File: src/rtl/triangle_uploader.sv
// triangle_uploader: sends a 3-byte triangle count and then 18 bytes per triangle word to a UART transmitter, every field LSB first.
// Optional feature: define UPLOAD_CHECKSUM_EN to append one byte holding the XOR of all bytes sent.
module triangle_uploader (
    input  logic         clk,
    input  logic         system_rst_n,
    input  logic         start,
    input  logic [23:0]  num_triangles,
    output logic [31:0]  tri_addr,
    output logic         tri_rd,
    input  logic [143:0] tri_rdata,
    output logic [7:0]   tx_data,
    output logic         trmt,
    input  logic         tx_done,
    output logic         busy,
    output logic         done
);

    typedef enum logic [2:0] {
        IDLE     = 3'd0,
        SEND_CNT = 3'd1,
        FETCH    = 3'd2,
        WAIT_RD  = 3'd3,
        SEND_TRI = 3'd4,
`ifdef UPLOAD_CHECKSUM_EN
        CHKSUM   = 3'd5,
`endif
        FINISH   = 3'd6
    } state_t;

    state_t         state_q;
    logic [23:0]    cnt_q;
    logic [23:0]    idx_q;
    logic [4:0]     byte_cnt_q;
    logic [143:0]   shift_q;
    logic [7:0]     tx_data_q;
    logic [31:0]    tri_addr_q;
    logic           trmt_q;
    logic           tri_rd_q;
    logic           busy_q;
    logic           done_q;
`ifdef UPLOAD_CHECKSUM_EN
    logic [7:0]     chk_q;
`endif
    logic [23:0]    idx_inc;

    assign idx_inc  = idx_q + 24'd1;

    assign tri_addr = tri_addr_q;
    assign tri_rd   = tri_rd_q;
    assign tx_data  = tx_data_q;
    assign trmt     = trmt_q;
    assign busy     = busy_q;
    assign done     = done_q;

    // NOTE: every register, the 144-bit shift register included, is a plain flop and is
    // cleared by the async reset; all state uses non-blocking assignments so the
    // default-then-override pattern below resolves to the last assignment.
    always_ff @(posedge clk or negedge system_rst_n) begin
        if (!system_rst_n) begin
            state_q    <= IDLE;
            cnt_q      <= '0;
            idx_q      <= '0;
            byte_cnt_q <= '0;
            shift_q    <= '0;
            tx_data_q  <= '0;
            tri_addr_q <= '0;
            trmt_q     <= 1'b0;
            tri_rd_q   <= 1'b0;
            busy_q     <= 1'b0;
            done_q     <= 1'b0;
`ifdef UPLOAD_CHECKSUM_EN
            chk_q      <= '0;
`endif
        end else begin
            trmt_q   <= 1'b0;
            tri_rd_q <= 1'b0;
            done_q   <= 1'b0;
`ifdef UPLOAD_CHECKSUM_EN
            if (tx_done && (state_q == SEND_CNT || state_q == SEND_TRI))
                chk_q <= chk_q ^ tx_data_q;
`endif
            case (state_q)
                IDLE: begin
                    if (start) begin
                        state_q    <= SEND_CNT;
                        busy_q     <= 1'b1;
                        cnt_q      <= num_triangles;
                        idx_q      <= '0;
                        byte_cnt_q <= '0;
                        trmt_q     <= 1'b1;
                        tx_data_q  <= num_triangles[7:0];
`ifdef UPLOAD_CHECKSUM_EN
                        chk_q      <= '0;
`endif
                    end
                end

                SEND_CNT: begin
                    if (tx_done) begin
                        if (byte_cnt_q == 5'd2) begin
                            byte_cnt_q <= '0;
                            if (cnt_q == 24'd0) begin
`ifdef UPLOAD_CHECKSUM_EN
                                state_q   <= CHKSUM;
                                trmt_q    <= 1'b1;
                                tx_data_q <= chk_q ^ tx_data_q;
`else
                                state_q   <= FINISH;
                                done_q    <= 1'b1;
`endif
                            end else begin
                                state_q    <= FETCH;
                                tri_rd_q   <= 1'b1;
                                tri_addr_q <= {8'd0, idx_q};
                            end
                        end else begin
                            byte_cnt_q <= byte_cnt_q + 5'd1;
                            trmt_q     <= 1'b1;
                            tx_data_q  <= (byte_cnt_q == 5'd0) ? cnt_q[15:8] : cnt_q[23:16];
                        end
                    end
                end

                // tri_rd is raised on entry so the read strobe coincides with the FETCH cycle.
                FETCH: begin
                    state_q <= WAIT_RD;
                end

                WAIT_RD: begin
                    state_q   <= SEND_TRI;
                    shift_q   <= tri_rdata;
                    tx_data_q <= tri_rdata[7:0];
                    trmt_q    <= 1'b1;
                end

                SEND_TRI: begin
                    if (tx_done) begin
                        shift_q <= shift_q >> 8;
                        if (byte_cnt_q == 5'd17) begin
                            byte_cnt_q <= '0;
                            idx_q      <= idx_inc;
                            if (idx_inc == cnt_q) begin
`ifdef UPLOAD_CHECKSUM_EN
                                state_q   <= CHKSUM;
                                trmt_q    <= 1'b1;
                                tx_data_q <= chk_q ^ tx_data_q;
`else
                                state_q   <= FINISH;
                                done_q    <= 1'b1;
`endif
                            end else begin
                                state_q    <= FETCH;
                                tri_rd_q   <= 1'b1;
                                tri_addr_q <= {8'd0, idx_inc};
                            end
                        end else begin
                            byte_cnt_q <= byte_cnt_q + 5'd1;
                            trmt_q     <= 1'b1;
                            tx_data_q  <= shift_q[15:8];
                        end
                    end
                end

`ifdef UPLOAD_CHECKSUM_EN
                CHKSUM: begin
                    if (tx_done) begin
                        state_q <= FINISH;
                        done_q  <= 1'b1;
                    end
                end
`endif

                FINISH: begin
                    state_q <= IDLE;
                    busy_q  <= 1'b0;
                end

                default: begin
                    state_q <= IDLE;
                    busy_q  <= 1'b0;
                end
            endcase
        end
    end

endmodule

File: config.mk
export PLATFORM = asap7
export DESIGN_NAME = triangle_uploader
export DESIGN_NICKNAME = d
export VERILOG_FILES = /design/src/rtl/triangle_uploader.sv
export SDC_FILE = /design/constraint.sdc
export NUM_CORES = 1
export LEC_CHECK = 0
export BUFFER_PORTS_ARGS = -buffer_cell BUFx4_ASAP7_75t_R
export CORE_ASPECT_RATIO = 1.2
export CORE_UTILIZATION = 50
export CORNER = BC
export DETAILED_ROUTE_END_ITERATION = 16
export HOLD_SLACK_MARGIN = 5.0
export PLACE_DENSITY = 0.85
export SLEW_MARGIN = 5
export SYNTH_ARGS = -nofsm -noshare
export SYNTH_HDL_FRONTEND = slang
export SYNTH_SLANG_ARGS = --single-unit
File: constraint.sdc
# times in ps, capacitances in fF
create_clock -name clk -period 440 [get_ports clk]
set_input_delay 0 -clock clk [delete_from_list [all_inputs] [get_ports clk]]
set_output_delay 0 -clock clk [all_outputs]
set_load 2 [all_outputs]
Word-level counts from Yosys, hierarchy flattened. Index checks and enable logic that the tools add are counted.

Register bits after elaboration: 244. Latch bits: 0. Memory bits (writable): 0. Memory bits (read-only): 0. Bits of input ports: 172. Output and inout port bits: 44. Logic and storage cells: 103. Memories kept: 0.

$add $sub $neg: 2. Multipliers: 0. Divide/modulo/power cells: 0. Magnitude comparators: 0. Eq/ne operators: 16. Shift-type cells: 0. Muxes and demuxes: 56. Bitwise operators: 1. Reductions and logical operators: 17.

Operator list (count): 144-bit case mux with 2 select lines (1); 32-bit 2-to-1 mux (6); 144-bit 2-to-1 mux (1); 24-bit 2-to-1 mux (3); 32-bit case mux with 2 select lines (1); 8-bit 2-to-1 mux (6); 24-bit case mux with 2 select lines (1); 8-bit case mux with 4 select lines (1); 5-bit 2-to-1 mux (5); 24-bit by 1-bit adder with 24-bit output (second input constant) (1); 24-bit equality test (1); 24-bit logical NOT (1); 3-bit 2-to-1 mux (7); 1-bit 2-to-1 mux (18); 2-bit != test (second input constant) (9); 3-bit case mux with 5 select lines (1); 5-bit case mux with 3 select lines (1); 4-bit AND reduction (2); 7-bit AND reduction (1); 3-bit by 2-bit equality test with 1-bit output (second input constant) (2); 1-bit case mux with 2 select lines (3); 2-bit AND reduction (3); 6-bit AND reduction (1); 2-bit nonzero test (3); other kinds (13) (13).

Logic depth before layout (Yosys ltp). Gate-level depths: netlist (run 1).

Word-level depth: 6. Gate-level depth with buffers: 12. Depth with buffers taken out: 9.

Least setup slack after synthesis (run 1). Ideal clock, no wire load.

Path kind: reg-to-reg. Start: register idx_q[4]. End: register tri_addr_q[0], in the netlist tri_addr[0]. Setup time: 14.7 ps. Arrival: 313.4 ps. Required time: 425.3 ps. Path slack: 111.9 ps. Cell stages (with the launch flop): 13. Path buffers: 4. Clock period less this slack: 328.1 ps. Cells stage by stage: DFFASRHQNx1 -> BUFx6f -> OR5x1 -> BUFx6f -> OR3x2 -> BUFx6f -> OR3x2 -> XNOR2x1 -> OR5x1 -> NOR3x2 -> AO21x2 -> BUFx3 -> AO22x2.

Cells in the longest elaborated chain, start to end: 4.

RTL lines: from (decl) (RTL line 32) `logic [23:0] idx_q;`; from (signal assigned) (RTL line 141) `idx_q <= idx_inc;`; 24-bit by 1-bit adder with 24-bit output (RTL line 46) `assign idx_inc = idx_q + 24'd1;`; 24-bit equality test (RTL line 142) `if (idx_inc == cnt_q) begin`; 2-bit != test (no line); 7-bit AND reduction (no line); to (signal assigned) (RTL line 114) `tri_addr_q <= {8'd0, idx_q};`; to (signal assigned) (RTL line 154) `tri_addr_q <= {8'd0, idx_inc};`; to (decl) (RTL line 36) `logic [31:0] tri_addr_q;`.

No other way between the ends. A chain may end at the register's enable or synchronous reset.

Worst setup path after layout (run 1).
Start: register state_q[0]. End: register shift_q[116].

Cells in the longest elaborated chain, start to end: 3. Elaborated cells between the ends (all ways): 6. Classes of those cells: eq/ne: 3; mux: 1; reduce/logical: 2.

RTL lines: from (decl) (RTL line 30) `state_t state_q;`; from (signal assigned) (RTL line 60) `state_q <= IDLE;`; from (signal assigned) (RTL line 85) `state_q <= SEND_CNT;`; from (signal assigned) (RTL line 108) `state_q <= FINISH;`; 3-bit equality test or 3-bit by 2-bit equality test with 1-bit output (tied branches) (RTL line 82) `case (state_q)`; 2-bit != test (no line) or 2-bit nonzero test (tied branches); 2-bit AND reduction (no line); to (signal assigned) (RTL line 131) `shift_q <= tri_rdata;`; to (signal assigned) (RTL line 138) `shift_q <= shift_q >> 8;`; to (decl) (RTL line 34) `logic [143:0] shift_q;`.

Parallel ways exist; a longest one is shown, timed or not.

==> results of run 1 <==
[stage by stage]
step	setup slack, ps	hold WS (ps)	instances
finish	14.7	0.896	2480
global route	22.2	3.50	2480
CTS	56.2	-31.4	2232
detailed placement	63.1	17.3	1833
global placement	70.4	18.0	1833
floorplan	112	-16.9	1570
[final cells by class]
| type | instances | area, um2 |
|---|---|---|
| Inverter | 87 | 3.82 |
| Tie cell | 236 | 10.3 |
| Clock inverter | 5 | 0.744 |
| Multi-Input combinational cell | 900 | 95.8 |
| Fill cell | 1460 | 108 |
| Timing Repair Buffer | 847 | 68.3 |
| Sequential cell | 228 | 86.4 |
| Tap cell | 158 | 4.61 |
| Clock buffer | 19 | 5.09 |
[cell usage after synthesis (3+ instances only)]
cell         instances  area [um2]
DFFASRHQNx1        228        86.4
NAND2x1            159        13.9
OA211x2            156        18.2
AOI21x1            141        16.4
BUFx2              105        7.65
AO21x1              87        7.61
INVx1               86        3.76
AND2x2              38        3.32
AND3x1              38        3.32
NOR2x1              32        2.80
OR3x1               32        2.80
OA21x2              29        2.96
OAI21x1             24        2.80
XNOR2x2             23        3.69
OR2x2               22        1.92
OR5x1               18        2.10
AOI22x1             15        2.19
AO32x1              14        1.63
AND4x1              11        1.12
OR4x1               11        1.12
XOR2x2              10        1.60
AO22x2               9        1.31
BUFx3                7       0.612
BUFx6f               6       0.875
AND5x1               5       0.583
NOR3x1               5       0.802
OA22x2               4       0.583
OR3x2                3       0.306
[worst max-delay path: stages, from the launching register on]
cell and delay [ps]:
DFFASRHQNx1 89, NOR2x1 77, NAND2x1 40, OAI21x1 53, BUFx6f 39, OA211x2 50, BUFx2 16, AOI21x1 10
[kinds of logic after synthesis]
kind of cell	Yosys count	share of synthesized area, %
other	2	0.0448
XOR/XNOR	34	2.80
flip-flops	228	44.2
AO/OA/AOI/OAI	490	28.5
AND/OR/NAND/NOR	376	17.8
buffers and inverters	206	6.69
[path summary, 6_finish.rpt]
| kind | from | end | cells after the start |
|---|---|---|---|
| worst min-delay path | system_rst_n | cnt_q[1]$_DFFE_PN0P_ | 6 |
| worst min register to register | shift_q[13]$_DFFE_PN0P_ | shift_q[13]$_DFFE_PN0P_ | 1 |
| max in group asynchronous | system_rst_n | shift_q[126]$_DFFE_PN0P_ | 7 |
| worst max register to register | state_q[0]$_DFFE_PN0P_ | shift_q[116]$_DFFE_PN0P_ | 7 |
| min in group clk | tri_rdata[79] | shift_q[79]$_DFFE_PN0P_ | 7 |
| worst max-delay path | state_q[0]$_DFFE_PN0P_ | shift_q[116]$_DFFE_PN0P_ | 7 |
[state kept, by name, indices dropped and copies added, names as in the netlist, 3 cells and up]
signal      flops
state_q         3
idx_q          24
shift_q       136
cnt_q          24
tri_addr       24
tx_data         8
byte_cnt_q      5
[power by group through the flow]
stage                     combinational, W  clock [W]  sequential (W)
after floorplan                    0.00188          0         0.00154
after global placement             0.00206          0         0.00166
after detailed placement           0.00209          0         0.00167
after CTS                          0.00233   0.000625         0.00165
after global routing               0.00262   0.000648         0.00169
final                              0.00255   0.000634         0.00168
[per-layer routing]
metal  part of all wire, %  track usage (%)
M3                      54             30.5
M6                       0                0
M4                      15             3.81
M2                      26             28.2
M7                       0                0
M5                     4.2             3.19
==> metrics.txt, run 1 <==
pin slew with the least headroom to its limit=263 ps; GRT Util Overall=13.5%; total gr overflow=0; Tot Pwr=0.00487 W; Layout Nets=2486; Die Footprint=474 um2; Clock Power Share=13.0%; Hold Crit Class=input pin to asynchronous set/reset pin; final setup fails=0; per-cell routed wire length=2.51 um; combinational fraction of design power=52.4%; clk buf depth=3; M4 routed WL=963 um; ANT cells=0; Placeable Area=384 um2; post_cts resized=0; Post-Route WL=6.22 mm; RSZ-0062 raised after global routing=no; Placer Congestion=0.612; Final Hold Fails=0; Power Dens Cells=17700 nW/um2; CTS tree=done; synth warn=1; worst path required time=487 ps; Setup TNS=0 ps; first-pass GRT wire length=8.27 mm; Reg clk slew, reported paths=13 ps; Mapped Avg Cell Area=0.146 um2; routed wl M3=3.35 mm; Post-CTS Setup Inserts=0; Tmin final=425 ps; post-DR vias/cell=7.54; internal power=0.00292 W; Worst Skew=7.32 ps; WL M2=1.64 mm; number of global-route vias before repair=15198; commonest cells after routing, fill and taps aside=624 x BUFx2, 228 x DFFASRHQNx1, 228 x TIEHIx1, 207 x BUFx4, 159 x NAND2x1; commonest non-fill, non-tap cell in the layout=BUFx2; Post-Syn Area=195 um2; site row count=79; routed via count=18705; clock net sink count=228; # DRC=0; P_sw=0.00195 W; Crit path arrival time=472 ps; Net Sw Frac=40.0%; status=completed; Pre-antenna DRT Iters=6; Pins Over Slew Limit=0; period utilisation layout=96.7%; total CTS buffers=14; I/O pins=216; Netlist cell types=43; largest net degree at the start of global routing=125; Max transition margin=17.7%; DR iter-0 viols=625; Layout Utilization=71.7%; VDD IR max=7100 uV; Detail Route Antenna Nets=0; Critical Path End Type=flop; worst-path maximum fanout=77; Seq/Total Area, Yosys=44.2%; nature of the critical path startpoint=flop; Max-Cap Viols=0; Sequential Power Share=34.6%; Post-synth top flop=DFFASRHQNx1; synthesis-stage register bit count=228; cells after synthesis=1336; Post-DP Area=224 um2; die height=23.7 um; share of cells above drive strength 1=50.6%; worst skew pair latency=65 ps; Port-buffer cells=207; Synth async-reset ratio=100%; root buffer cell=BUFx8; P&R area growth vs syn=40.9%; die width=20.0 um; Starting Density=50.9%; Leak=150 nW; Detail Placement HPWL=3.35 mm; r2r setup slk=15 ps; H-tree depth=1; critical path type=flop to flop; Highest Clock Rate=2350 MHz; post-cts hold buffer count=375; post-route cell area=275 um2
No activity file was read; power rests on OpenSTA's default activity.
==> run 2: changes to the inputs <==
--- a/config.mk
+++ b/config.mk
@@ -7,12 +7,12 @@
 export LEC_CHECK = 0
 export BUFFER_PORTS_ARGS = -buffer_cell BUFx4_ASAP7_75t_R
 export CORE_ASPECT_RATIO = 1.2
-export CORE_UTILIZATION = 50
+export CORE_UTILIZATION = 59
 export CORNER = BC
 export DETAILED_ROUTE_END_ITERATION = 16
 export HOLD_SLACK_MARGIN = 5.0
-export PLACE_DENSITY = 0.85
-export SLEW_MARGIN = 5
+export PLACE_DENSITY = 0.95
+export SLEW_MARGIN = 10
 export SYNTH_ARGS = -nofsm -noshare
 export SYNTH_HDL_FRONTEND = slang
 export SYNTH_SLANG_ARGS = --single-unit
==> run 2 against run 1 <==
  * The run now ends with setup timing unresolved
  * Flip-flop and latch count unchanged
  * Non-clock buffer count increased by 114
  * Routed wire length increased by 33%
  * Final area increased by 3.7%
  * Highest routed layer is now M7
  * Sequential share of layout area decreased by 1.1 points
  * Count of clock-buffer cells in the layout increased by 23
  * Combinational power increased by 13%
  * Critical endpoint unchanged
  * Sequential power about the same
==> metrics.txt, run 2 (synthesized netlist as in run 1, its figures left out) <==
status=finished with violations; violated checks=setup timing; worst path required time=500 ps (+13 ps); slowest stage cell, crit path=OA211x2; Layout Nets=2613 (+5.1%); Detail Placement HPWL=3.33 mm (-0.48%); total gr overflow=0 (unchanged); Placeable Area=327 um2 (-15%); clock net sink count=228 (unchanged); # fillers=744 (-49%); Power Dens Cells=18700 nW/um2 (+5.6%); Multi-input gate area=95.8 um2 (unchanged); WL M2=1.80 mm (+10%); P&R area growth vs syn=46.1%; worst-path maximum fanout=128 (+66%); Detail Route Antenna Nets=0 (unchanged); Tmin final=471 ps (+45.5 ps); max reg flops=136 (unchanged); VDD IR max=11300 uV (+60%); Leak=158 nW (+5.5%); Pre-antenna DRT Iters=4 (-2); Hold Crit Class=input pin to flop; Reg clk slew, reported paths=16 ps (+3 ps); Tot Pwr=0.00534 W (+9.6%); root buffer cell=BUFx4; RSZ-0062 raised after global routing=no; worst skew pair latency=82 ps (+17 ps); per-cell routed wire length=3.19 um (+27%); Worst Skew=10.4 ps (+3.08 ps); r2r setup slk=-31 ps (-46 ps); Post-Route WL=8.29 mm (+33%); Pins Over Slew Limit=0 (unchanged); total CTS buffers=27 (+13); Highest Clock Rate=2120 MHz (-9.7%); Crit path arrival time=531 ps (+59 ps); Max transition margin=5.24% (-12 points); pin slew with the least headroom to its limit=303 ps (+39.9 ps); commonest non-fill, non-tap cell in the layout=BUFx2; ANT cells=0 (unchanged); I/O pins=216 (unchanged); CP max stage delay=85 ps (-3 ps); share of cells above drive strength 1=53.3% (+2.7 points); post-DR vias/cell=8.41 (+11%); nature of the critical path startpoint=flop; critical path type=flop to flop; die height=21.9 um (-7.3%); routed wl M3=4.08 mm (+21%); site row count=73 (-7.6%); critical-path cell list=BUFx3 -> NOR2x1 -> NAND2x1 -> OAI21x1 -> BUFx6f -> OA211x2 -> BUFx2 -> AOI21x1 -> BUFx2; DR iter-0 viols=1183 (+89%); Final Hold Fails=0 (unchanged); crit-path most repeated cell=BUFx2; routed via count=21884 (+17%); Max-Cap Viols=0 (unchanged); final setup fails=64 (+64); period utilisation layout=107% (+10 points); die width=18.6 um (-7.1%); commonest cells after routing, fill and taps aside=736 x BUFx2, 228 x DFFASRHQNx1, 228 x TIEHIx1, 210 x BUFx4, 159 x NAND2x1; Most flops, register=shift_q; Critical Path End Type=flop; Register Area=86.4 um2 (unchanged); top sig layer=M7; first-pass GRT wire length=8.85 mm (+7.0%); GRT Util Overall=17.0% (+3.4 points); Setup WS post-layout=-30.8 ps (-45.5 ps); Starting Density=59.8% (+8.9 points); number of global-route vias before repair=16216 (+6.7%); Hold WS=4.03 ps (+3.13 ps); H-tree depth=1 (unchanged); CTS tree=done; largest net degree at the start of global routing=134 (+7.2%); clk buf depth=3 (unchanged); DP Worst Slack=56.8 ps (-6.30 ps); # DRC=0 (unchanged); Port-buffer cells=207 (unchanged); M4 routed WL=1.69 mm (+76%); Placer Congestion=0.634 (+3.6%); Layout Utilization=87.4% (+16 points); Die Footprint=408 um2 (-14%); Setup TNS=-738 ps (-738 ps)
## run 2: power breakdown
part / switching (W) / internal (W)
Combinational: 0.00145 / 0.00143
Clock: 0.000329 / 0.000421
Sequential: 0.000413 / 0.00128
## run 2: area by class of cell
class / count / share of cell area [%]
well taps: 146 / 1.49
multi-input cells: 900 / 33.6
clock inverters: 3 / 0.163
clock buffers: 42 / 2.48
tie cells: 236 / 3.62
flip-flops and latches: 228 / 30.3
inverters: 87 / 1.34
repair buffers: 961 / 27.1
## run 2: final timing paths
path / startpoint / end / depth (start not counted)
setup / recovery: state_q[0]$_DFFE_PN0P_ / shift_q[116]$_DFFE_PN0P_ / 9
max in group asynchronous: system_rst_n / idx_q[16]$_DFFE_PN0P_ / 7
min in group asynchronous: system_rst_n / cnt_q[8]$_DFFE_PN0P_ / 6
setup reg to reg: state_q[0]$_DFFE_PN0P_ / shift_q[116]$_DFFE_PN0P_ / 9
hold / removal: tri_rdata[30] / shift_q[30]$_DFFE_PN0P_ / 8
hold reg to reg: tri_addr[12]$_DFFE_PN0P_ / tri_addr[12]$_DFFE_PN0P_ / 1
## run 2: stage by stage
step                      cells  area (um2)
after global routing       2603         285
after CTS                  2247         259
after floorplan            1570         206
after detailed placement   1824         224
after global placement     1824         224
final                      2603         285
## run 2: timing repair
| item | CTS | global route |
|---|---|---|
| hold buffers | 378 | 354 |
| hold endpoints to repair | 280 | 288 |
| setup buffers | 0 | 0 |
| gates resized for setup | 0 | 0 |
## run 2: metal layers
metal,global-route usage (%),vias to the layer above
M5,6.02,24
M7,0,-
M2,34.1,10588
M1,-,6697
M3,38.0,3843
M4,4.55,726
M6,0,6
## run 2: critical path: cells and delay by family, from the launching register on
| kind | cells | cell delay [ps] |
|---|---|---|
| DFF | 1 | 43 |
| and+or+nand+nor | 2 | 108 |
| AOI/OAI and AO/OA | 3 | 114 |
| buffers and inverters | 4 | 89 |
==> run 3: changes to the inputs <==
--- a/config.mk
+++ b/config.mk
@@ -5,10 +5,12 @@
 export SDC_FILE = /design/constraint.sdc
 export NUM_CORES = 1
 export LEC_CHECK = 0
+export ABC_AREA = 1
 export BUFFER_PORTS_ARGS = -buffer_cell BUFx4_ASAP7_75t_R
 export CORE_ASPECT_RATIO = 1.2
 export CORE_UTILIZATION = 59
 export CORNER = BC
+export CTS_CLUSTER_DIAMETER = 10
 export DETAILED_ROUTE_END_ITERATION = 16
 export HOLD_SLACK_MARGIN = 5.0
 export PLACE_DENSITY = 0.95
==> run 3 against run 2 <==
  * Critical path type unchanged
  * Die area is 7.7% higher
  * The flow now finishes without violations
  * Worst setup slack better by 37 ps
  * Utilization is 0.38 points lower
  * Non-clock buffer count is 88 higher
  * Critical endpoint is now shift_q[23]$_DFFE_PN0P_
  * Maximum frequency is 8.5% higher
  * Combinational power is 12% higher
==> metrics.txt, run 3 <==
final setup fails=0 (-100%); commonest non-fill, non-tap cell in the layout=BUFx2; Die Footprint=439 um2 (+7.7%); post-cts hold buffer count=432 (+14%); critical-path cell list=INVx1 -> NAND2x2 -> BUFx3 -> BUFx6f -> NOR2x1 -> AO21x1 -> BUFx2 -> AO21x1 -> BUFx2; Seq/Total Area, Yosys=40.8% (-3.5 points); Hold Crit Class=input pin to flop; commonest cells in the netlist=371 x NOR2x1, 355 x AO21x1, 228 x DFFASRHQNx1; per-cell routed wire length=2.99 um (-6.0%); Multi-input gate area=110 um2 (+15%); period utilisation layout=98.6% (-8.4 points); die height=22.8 um (+3.8%); Starting Density=60.0% (+0.20 points); Critical Path End Type=flop; Netlist cell types=43 (unchanged); Max transition margin=15.0% (+9.7 points); total CTS buffers=26 (-3.7%); ANT cells=0 (unchanged); DR iter-0 viols=948 (-20%); Synth async-reset ratio=100% (unchanged); max reg flops=136 (unchanged); Detail Route Antenna Nets=0 (unchanged); Crit path arrival time=513 ps (-18 ps); P_sw=0.00237 W (+8.0%); Pins Over Slew Limit=0 (unchanged); Setup WS post-layout=6.21 ps (+37.1 ps); Placeable Area=353 um2 (+8.2%); pin slew with the least headroom to its limit=272 ps (-31.2 ps); P&R area growth vs syn=45.0%; Layout Nets=2984 (+14%); M4 routed WL=1.75 mm (+3.5%); total gr overflow=0 (unchanged); top post-synthesis cells by area=DFFASRHQNx1 41%, NOR2x1 15%, AO21x1 15%; Final Hold Fails=0 (unchanged); Most flops, register=shift_q; Reg clk slew, reported paths=16 ps (about the same); post-DR vias/cell=7.85 (-6.7%); slowest stage cell, crit path=BUFx3; Net Sw Frac=43.5% (+2.3 points); synthesis-stage register bit count=228 (unchanged); routed wl M3=4.38 mm (+7.5%); first-pass GRT wire length=9.62 mm (+8.8%); H-tree depth=1 (unchanged); # fillers=833 (+12%); combinational fraction of design power=59.4% (+5.3 points); post-route cell area=307 um2 (+7.7%); Pre-antenna DRT Iters=4 (unchanged); share of cells above drive strength 1=41.7% (-12 points); RSZ-0062 raised after global routing=no; root buffer cell=BUFx4; CTS tree=done; nature of the critical path startpoint=flop; Setup TNS=0 ps (+738 ps); GRT Util Overall=17.4% (+0.45 points); Post-DP Area=241 um2 (+7.7%); Highest Clock Rate=2310 MHz (+8.5%); worst skew pair latency=80 ps (-2 ps); Power Dens Cells=17700 nW/um2 (-5.1%); Sequential Power Share=28.5% (-3.3 points); synth warn=1 (unchanged); WL M2=1.92 mm (+6.8%); dpl cells=2110 (+16%); Port-buffer cells=207 (unchanged); r2r setup slk=6 ps (+37 ps); I/O pins=216 (unchanged); Post-Route WL=8.90 mm (+7.4%); Detail Placement HPWL=3.45 mm (+3.6%); Post-synth top flop=DFFASRHQNx1; CP max stage delay=58 ps (-28 ps); Worst Skew=7.41 ps (-2.98 ps); most common cell in the netlist=NOR2x1; worst-path maximum fanout=126 (-1.6%); Leak=154 nW (-2.4%); Layout Utilization=87.0% (-0.38 points); Synth top area share=40.8% (-3.5 points); Register Area=86.4 um2 (unchanged); largest net degree at the start of global routing=127 (-5.2%); number of global-route vias before repair=17640 (+8.8%); status=completed; routed via count=23324 (+6.6%); worst path required time=519 ps (+19 ps); Mapped Avg Cell Area=0.132 um2 (-9.7%); internal power=0.00308 W (-1.9%); site row count=76 (+4.1%); Placer Congestion=0.579 (-8.7%); Max-Cap Viols=0 (unchanged); cells after synthesis=1606 (+20%); Post-CTS Setup Inserts=0 (unchanged); die width=19.3 um (+3.7%); commonest cells after routing, fill and taps aside=831 x BUFx2, 371 x NOR2x1, 354 x AO21x1, 228 x DFFASRHQNx1, 228 x TIEHIx1; Post-Layout Cell Count=2973 (+14%); Post-Syn Area=212 um2 (+8.5%); most area-hungry cell type in the Yosys netlist=DFFASRHQNx1; # DRC=0 (unchanged); critical path type=flop to flop; clk buf depth=3 (unchanged); clock net sink count=228 (unchanged); DP Worst Slack=58.3 ps (+1.45 ps); Clock Power Share=12.1% (-2.0 points); Tmin final=434 ps (-37.1 ps); VDD IR max=7650 uV (-33%)
run 3: cell count changes after synthesis, moves of 31 or more:
| cell | change |
|---|---|
| AO21x1 | +268 |
| OA211x2 | -155 |
| AOI21x1 | -111 |
| OR3x1 | -31 |
| NAND2x1 | -71 |
| OAI21x1 | +32 |
| INVx1 | +59 |
| NOR2x1 | +339 |
| NAND3x1 | +38 |
run 3: through the flow:
step                hold WS [ps]  power, W
CTS                        -45.2   0.00467
floorplan                  -16.9   0.00335
global placement            21.8   0.00360
detailed placement          22.1   0.00364
finish                      4.17   0.00545
global route                2.87   0.00547
run 3: layout make-up:
cell class	instances	share of cell area (%)
tie	236	3.36
timing repair buffer	1049	27.2
inverter	148	2.12
sequential	228	28.1
multi-input combinational	1123	35.8
clock buffer	37	1.94
tap	152	1.44
run 3: power groups by stage:
stage	clock network, W	registers, W	logic, W
after CTS	0.000616	0.00147	0.00258
after global placement	0	0.00147	0.00212
final	0.000662	0.00155	0.00324
after floorplan	0	0.00144	0.00192
after detailed placement	0	0.00148	0.00215
after global routing	0.000662	0.00155	0.00326
run 3: final timing paths:
path                                     startpoint  depth (start not counted)                        to
setup / recovery             state_q[2]$_DFFE_PN0P_                          9   shift_q[23]$_DFFE_PN0P_
hold / removal                       tri_rdata[140]                          7  shift_q[140]$_DFFE_PN0P_
setup reg to reg             state_q[2]$_DFFE_PN0P_                          9   shift_q[23]$_DFFE_PN0P_
hold reg to reg            tri_addr[15]$_DFFE_PN0P_                          3  tri_addr[15]$_DFFE_PN0P_
max in group asynchronous              system_rst_n                          7   tri_addr[1]$_DFFE_PN0P_
min in group asynchronous              system_rst_n                          7   shift_q[21]$_DFFE_PN0P_
run 3: critical path: cells and delay by family (launching register included):
kind                   cells  cell delay (ps)
DFF                        1               54
buffers and inverters      5              183
and+or+nand+nor            2               58
AOI/OAI and AO/OA          2               38
run 3: cells by family after synthesis:
logic type	after synthesis	share of synthesized area [%]
AO/OA/AOI/OAI	477	21.5
XOR/XNOR	22	1.68
buffers and inverters	253	7.28
flip-flops	228	40.8
other	2	0.0413
AND/OR/NAND/NOR	624	28.7
run 3: layer usage:
layer / global-route usage [%] / vias up / part of all wire [%]
M7: 0.116 / - / 0.17
M6: 0.130 / 4 / 0.29
M5: 5.11 / 32 / 9.1
M4: 4.64 / 739 / 20
M3: 40.4 / 3794 / 49
M2: 34.2 / 11359 / 22
M1: - / 7396 / -
